## config.mk

```make
export PLATFORM = asap7
export DESIGN_NAME = serial_add_sub_flat
export DESIGN_NICKNAME = d
export VERILOG_FILES = /design/src/rtl/serial_add_sub_if.sv /design/src/rtl/serial_add_sub.sv /design/src/flat_wrapper.sv
export SDC_FILE = /design/constraint.sdc
export NUM_CORES = 1
export LEC_CHECK = 0
export BUFFER_PORTS_ARGS = -buffer_cell BUFx2_ASAP7_75t_R
export CORE_UTILIZATION = 51
export CORNER = BC
export CTS_CLUSTER_DIAMETER = 30
export CTS_CLUSTER_SIZE = 28
export DETAILED_ROUTE_END_ITERATION = 7
export PLACE_DENSITY = 0.77
export SYNTH_ARGS = -nofsm -noshare
export SYNTH_HDL_FRONTEND = slang
export SYNTH_SLANG_ARGS = --single-unit
```

## constraint.sdc

```tcl
# times in ps, capacitances in fF
create_clock -name clk -period 300 [get_ports clk]
set_clock_uncertainty 20 [all_clocks]
set_input_delay 30 -clock clk [delete_from_list [all_inputs] [get_ports clk]]
set_output_delay 30 -clock clk [all_outputs]
set_load 0.5 [all_outputs]
```

## src/rtl/serial_add_sub_if.sv

```systemverilog
// Operand/result handshake bundle for the digit-serial adder/subtractor.
interface serial_add_sub_if #(
    parameter int unsigned WIDTH = 8
);
    logic             in_valid;
    logic             in_ready;
    logic [WIDTH-1:0] A;
    logic [WIDTH-1:0] B;
    logic             Cin;
    logic             Sub;
    logic             out_valid;
    logic             out_ready;
    logic [WIDTH-1:0] S;
    logic             Cout;
    logic             Ovf;
    logic             Zero;

    // Producer of operands and consumer of results.
    modport master (
        output in_valid, A, B, Cin, Sub, out_ready,
        input  in_ready, out_valid, S, Cout, Ovf, Zero
    );

    // The arithmetic block itself.
    modport slave (
        input  in_valid, A, B, Cin, Sub, out_ready,
        output in_ready, out_valid, S, Cout, Ovf, Zero
    );
endinterface

```

## src/rtl/serial_add_sub.sv

```systemverilog
// Digit-serial add/subtract: DIGIT bits per cycle, LSB slice first, with
// carry, signed overflow and zero flags held until the next completion.
module serial_add_sub #(
    parameter int unsigned WIDTH = 8,
    parameter int unsigned DIGIT = 4
) (
    input logic             clk,
    input logic             rst,
    serial_add_sub_if.slave bus
);
    localparam int unsigned N     = WIDTH / DIGIT;
    localparam int unsigned IDX_W = (N > 1) ? $clog2(N) : 1;
    localparam logic [IDX_W-1:0] LAST_IDX = IDX_W'(N - 1);

    typedef enum logic [1:0] {
        IDLE = 2'd0,
        BUSY = 2'd1,
        DONE = 2'd2
    } state_t;

    state_t           state_q;
    state_t           state_d;
    logic             accept_c;
    logic             step_c;
    logic             last_c;

    logic [IDX_W-1:0] idx_q;
    logic             carry_q;
    logic [WIDTH-1:0] a_q;
    logic [WIDTH-1:0] b_q;      // already inverted for subtract
    logic [WIDTH-1:0] sum_q;    // slices assembled so far

    logic [WIDTH-1:0] s_q;
    logic             cout_q;
    logic             ovf_q;
    logic             zero_q;

    logic [31:0]      shift_c;
    logic [DIGIT-1:0] a_sl_c;
    logic [DIGIT-1:0] b_sl_c;
    logic [DIGIT:0]   full_c;
    logic [DIGIT-1:0] slice_c;
    logic             cdig_c;
    logic             ovf_c;
    logic [WIDTH-1:0] sum_next_c;

    // Handshake outputs decode the state register; reset blocks acceptance.
    assign bus.in_ready  = (state_q == IDLE) && !rst;
    assign bus.out_valid = (state_q == DONE);
    assign bus.S         = s_q;
    assign bus.Cout      = cout_q;
    assign bus.Ovf       = ovf_q;
    assign bus.Zero      = zero_q;

    // State register.
    always_ff @(posedge clk) begin
        if (rst) begin
            state_q <= IDLE;
        end else begin
            state_q <= state_d;
        end
    end

    // Next-state logic and per-cycle control strobes.
    always_comb begin
        state_d  = state_q;
        accept_c = 1'b0;
        step_c   = 1'b0;
        last_c   = 1'b0;
        case (state_q)
            IDLE: begin
                if (bus.in_valid) begin
                    accept_c = 1'b1;
                    state_d  = BUSY;
                end
            end
            BUSY: begin
                step_c = 1'b1;
                if (idx_q == LAST_IDX) begin
                    last_c  = 1'b1;
                    state_d = DONE;
                end
            end
            DONE: begin
                if (bus.out_ready) begin
                    state_d = IDLE;
                end
            end
            default: begin
                state_d = IDLE;
            end
        endcase
    end

    // One DIGIT-wide slice addition selected by the digit index.
    always_comb begin
        shift_c    = 32'(idx_q) * DIGIT;
        a_sl_c     = DIGIT'(a_q >> shift_c);
        b_sl_c     = DIGIT'(b_q >> shift_c);
        full_c     = {1'b0, a_sl_c} + {1'b0, b_sl_c} + (DIGIT + 1)'(carry_q);
        slice_c    = full_c[DIGIT-1:0];
        cdig_c     = full_c[DIGIT];
        // Same-sign operands producing a different-sign sum: equals the
        // carry into the MSB XOR the carry out of it.
        ovf_c      = (a_sl_c[DIGIT-1] == b_sl_c[DIGIT-1]) &&
                     (slice_c[DIGIT-1] != a_sl_c[DIGIT-1]);
        sum_next_c = sum_q | (WIDTH'(slice_c) << shift_c);
    end

    // Operand capture, slice accumulation and result publication.
    always_ff @(posedge clk) begin
        if (rst) begin
            idx_q   <= '0;
            carry_q <= 1'b0;
            a_q     <= '0;
            b_q     <= '0;
            sum_q   <= '0;
            s_q     <= '0;
            cout_q  <= 1'b0;
            ovf_q   <= 1'b0;
            zero_q  <= 1'b0;
        end else if (accept_c) begin
            // Subtract is A + ~B + ~Cin through the same adder.
            a_q     <= bus.A;
            b_q     <= bus.Sub ? ~bus.B : bus.B;
            carry_q <= bus.Sub ? ~bus.Cin : bus.Cin;
            idx_q   <= '0;
            sum_q   <= '0;
        end else if (step_c) begin
            carry_q <= cdig_c;
            sum_q   <= sum_next_c;
            idx_q   <= idx_q + IDX_W'(1);
            if (last_c) begin
                s_q    <= sum_next_c;
                cout_q <= cdig_c;
                ovf_q  <= ovf_c;
                zero_q <= (sum_next_c == '0);
            end
        end
    end
endmodule
```

## src/flat_wrapper.sv

```systemverilog
// flat-port wrapper written by rule: the top's interface ports become plain ports
module serial_add_sub_flat 
#(
    parameter int unsigned WIDTH = 8,
    parameter int unsigned DIGIT = 4
)
  (clk, rst, bus_in_valid, bus_A, bus_B, bus_Cin, bus_Sub, bus_out_ready, bus_in_ready, bus_out_valid, bus_S, bus_Cout, bus_Ovf, bus_Zero);
  serial_add_sub_if #(.WIDTH(WIDTH)) bus_i ();
  input logic clk;
  input logic rst;
  input wire logic [$bits(bus_i.in_valid)-1:0] bus_in_valid;
  input wire logic [$bits(bus_i.A)-1:0] bus_A;
  input wire logic [$bits(bus_i.B)-1:0] bus_B;
  input wire logic [$bits(bus_i.Cin)-1:0] bus_Cin;
  input wire logic [$bits(bus_i.Sub)-1:0] bus_Sub;
  input wire logic [$bits(bus_i.out_ready)-1:0] bus_out_ready;
  output wire logic [$bits(bus_i.in_ready)-1:0] bus_in_ready;
  output wire logic [$bits(bus_i.out_valid)-1:0] bus_out_valid;
  output wire logic [$bits(bus_i.S)-1:0] bus_S;
  output wire logic [$bits(bus_i.Cout)-1:0] bus_Cout;
  output wire logic [$bits(bus_i.Ovf)-1:0] bus_Ovf;
  output wire logic [$bits(bus_i.Zero)-1:0] bus_Zero;
  assign bus_i.in_valid = bus_in_valid;
  assign bus_i.A = bus_A;
  assign bus_i.B = bus_B;
  assign bus_i.Cin = bus_Cin;
  assign bus_i.Sub = bus_Sub;
  assign bus_i.out_ready = bus_out_ready;
  assign bus_in_ready = bus_i.in_ready;
  assign bus_out_valid = bus_i.out_valid;
  assign bus_S = bus_i.S;
  assign bus_Cout = bus_i.Cout;
  assign bus_Ovf = bus_i.Ovf;
  assign bus_Zero = bus_i.Zero;
  serial_add_sub #(.WIDTH(WIDTH), .DIGIT(DIGIT)) u_core (.clk(clk), .rst(rst), .bus(bus_i));
endmodule
```

==> summary.txt <==
Floorplanning
  • Row Count: 27
  • IO Count: 35
  • Initial core utilization: 52.5%
  • Die area: 89.3 um2
  • Die span in y: 9.45 um
  • Core area: 53.9 um2
  • Chip width: 9.45 um

Timing
  • Clock period minus worst slack: 295 ps
  • Crit share post-route: 98.4%
  • Setup violators final: 0
  • Slew at the pin closest to its max-slew limit: 68.0 ps
  • Final number of max-transition violations: 0
  • Fmax achieved: 3390 MHz
  • Relative slew margins: 78.8%
  • Final Hold Viols: 0
  • Final worst slack: 4.69 ps
  • RSZ-0062 raised after global routing: yes

CTS
  • Clock-pin slew on the worst setup and hold paths: 28 ps
  • Clk Latency, worst-skew pair: 40 ps
  • CTS H-tree lvls: 2
  • Setup Buffers After CTS: 0
  • Clock root cell: BUFx2
  • Clock Path Buffers: 2
  • Cts bufs inserted: 5
  • CTS tree: done
  • Clock sink count: 39

Placed design
  • Dpl ws: 3.53 ps
  • Port bufs: 34
  • GPL Wtd Cong: 0.502
  • Area after DPL: 31.9 um2
  • Post-DP HPWL: 361 um

Worst setup path
  • Crit path capture type: flop
  • Startpoint types: flop
  • Crit-path max FO: 7
  • R2R depth: 9
  • CP Data Arrival Time: 308 ps
  • Setup CP Type: reg2reg
  • Reg2reg setup slack: 5 ps
  • Worst EP required: 313 ps
  • Crit Reg-Reg Startpoint: u_core.idx_q
  • Worst flop-to-flop path endpoint: u_core.bus.Zero

Global route
  • Global Route Usage Sum: 7.46%
  • Most used routing layer: M3
  • Vias in the first global route: 2035
  • M4 usage: 3.10%
  • Grt M2 use: 13.8%
  • First-pass GRT wire length: 844 um
  • Grt M3 use: 16.5%
  • Grt ovf: 0
  • Pin count of the biggest net entering global routing: 18

Pwr
  • Sw power: 0.000138 W
  • Clk pwr share: 26.2%
  • Seq pwr share: 47.9%
  • Switching share of power: 29.8%
  • Lkg Pwr: 22.4 nW
  • Worst vdd ir: 2990 uV
  • Final Power: 0.000465 W
  • Pwr dens: 12900 nW/um2
  • Gate power share: 26.0%
  • Power Internal: 0.000326 W

Outcome
  • Outcome: completed

Routing
  • First-pass DRT Iterations: 3
  • Post-route ant nets: 0
  • Total routed wirelength: 508 um
  • Detailed-route via count: 2065
  • Drt initial violations: 32
  • WL/cell: 1.49 um
  • Vias per cell: 6.07
  • DRC: 0

Finish
  • Ratio of cells with drive above 1 in the final layout: 50.0%
  • Ant. Diodes: 0
  • Nets: 309
  • Most common cell after layout, fill and taps aside: BUFx2
  • Synthesis-to-finish area growth: 27.0%
  • Post-route cell area: 36.0 um2
  • Most used cells in the layout excluding fill and tap cells: 84 x BUFx2, 38 x DFFHQNx1, 26 x INVx1, 15 x AND2x2, 14 x AO21x1
  • Final core utilization: 66.7%

Job
  • Max Cap Viol: 0

Synth
  • Syn Inst Count: 206
  • Post-synth net total: 230
  • Yosys Warn Count: 1
  • Ys flop type: DFFHQNx1
  • Syn avg cell area: 0.138 um2
  • Synthesized area: 28.3 um2
  • Sequential area share after synthesis: 40.1%
  • Yosys cell types: 37
  • Fraction of registers with async set/reset: 0%
  • Synth Register Bits: 39

Hold path
  • Beginning of the worst hold path: bus_Sub
  • Hold Crit Depth: 3
  • Worst hold endpoint: u_core.b_q[7]
  • Worst Hold Class: in2reg
[Yosys cell counts, types with 2 or more instances]
master / count / share of area (%)
OA21x2: 3 / 1.1
NOR2x1: 3 / 0.93
NOR3x1: 2 / 1.1
BUFx3: 2 / 0.62
INVx1: 26 / 4.0
AO21x1: 14 / 4.3
INVx2: 2 / 0.41
OA211x2: 8 / 3.3
XNOR2x2: 11 / 6.2
AND2x2: 16 / 4.9
DFFHQNx1: 39 / 40
AOI21x1: 6 / 2.5
OR4x1: 2 / 0.72
AND3x1: 7 / 2.2
FAx1: 2 / 1.4
BUFx2: 10 / 2.6
AO32x1: 8 / 3.3
NAND2x1: 9 / 2.8
XOR2x2: 2 / 1.1
OAI22x1: 10 / 5.1
OR3x1: 8 / 2.5
[kinds of logic after synthesis]
kind of cell | count (synthesis) | synth area share, %
adders and majority gates | 3 | 1.90
xor gates and xnor gates | 14 | 7.98
buffers and inverters | 41 | 8.13
DFF | 39 | 40.1
and+or+nand+nor | 52 | 17.8
AOI/OAI and AO/OA | 57 | 24.1
[routing by layer]
metal | routed length (um) | up-vias
M1 | - | 860
M2 | 180 | 1099
M3 | 268 | 84
M4 | 42 | 22
M5 | 17 | 0
M6 | 0 | 0
M7 | 0 | -
[stage by stage]
stage / hold slack (ps) / setup TNS (ps) / cells
after detailed placement: 15.8 / 0 / 287
after CTS: 2.94 / 0 / 340
after floorplan: 13.9 / -13.5 / 206
final: 4.66 / 0 / 340
after global routing: 1.88 / -4.80 / 340
after global placement: 15.8 / 0 / 287
[timing repair]
action / 4_1_cts / 5_1_grt
hold buffers: 45 / 0
setup endpoints to repair: 0 / 1
hold endpoints to repair: 21 / 0
resized for setup: 0 / 0
[state kept, by name, indices dropped and copies added (netlist names)]
name and flops:
u_core.bus.S 8, u_core.b_q 8, u_core.bus.Zero 1, u_core.sum_q 8
u_core.bus.Cout 1, u_core.a_q 8, u_core.bus.Ovf 1, u_core.carry_q 1
u_core.idx_q 1, u_core.state_q 2
[power by group through the flow]
| stage | logic, W | registers [W] | clock network [W] |
|---|---|---|---|
| after floorplan | 0.0000889 | 0.000229 | 0 |
| after global placement | 0.000106 | 0.000230 | 0 |
| after detailed placement | 0.000107 | 0.000230 | 0 |
| after CTS | 0.000120 | 0.000222 | 0.000122 |
| after global routing | 0.000126 | 0.000223 | 0.000127 |
| final | 0.000121 | 0.000222 | 0.000122 |
[how the worst max path moves through the flow]
stage            startpoint  slack (ps)               to  depth (start not counted)
3_5_place_dp   u_core.idx_q           4  u_core.bus.Zero                          9
5_1_grt        u_core.idx_q          -5  u_core.bus.Zero                          9
2_1_floorplan  u_core.idx_q         -14  u_core.bus.Zero                         10
3_3_place_gp   u_core.idx_q           7  u_core.bus.Zero                          9
6_report       u_core.idx_q           5  u_core.bus.Zero                          9
4_1_cts        u_core.idx_q           4  u_core.bus.Zero                          9
[layout make-up]
cell class,count,area [um2]
fillers,294,17.9
clock inverters,2,0.175
well taps,54,1.57
flip-flops and latches,39,11.4
clock buffers,6,0.598
repair buffers,85,6.28
inverters,28,1.25
multi-input cells,126,14.7
[critical path: stages (launching register included)]
cell and delay (ps):
DFFHQNx2 57, AND2x4 19, AO21x1 19, FAx1 18, INVx1 14, FAx1 57
INVx1 14, AND5x2 24, AND5x1 25, AO32x2 21
Power figures use the tool's default switching activity.
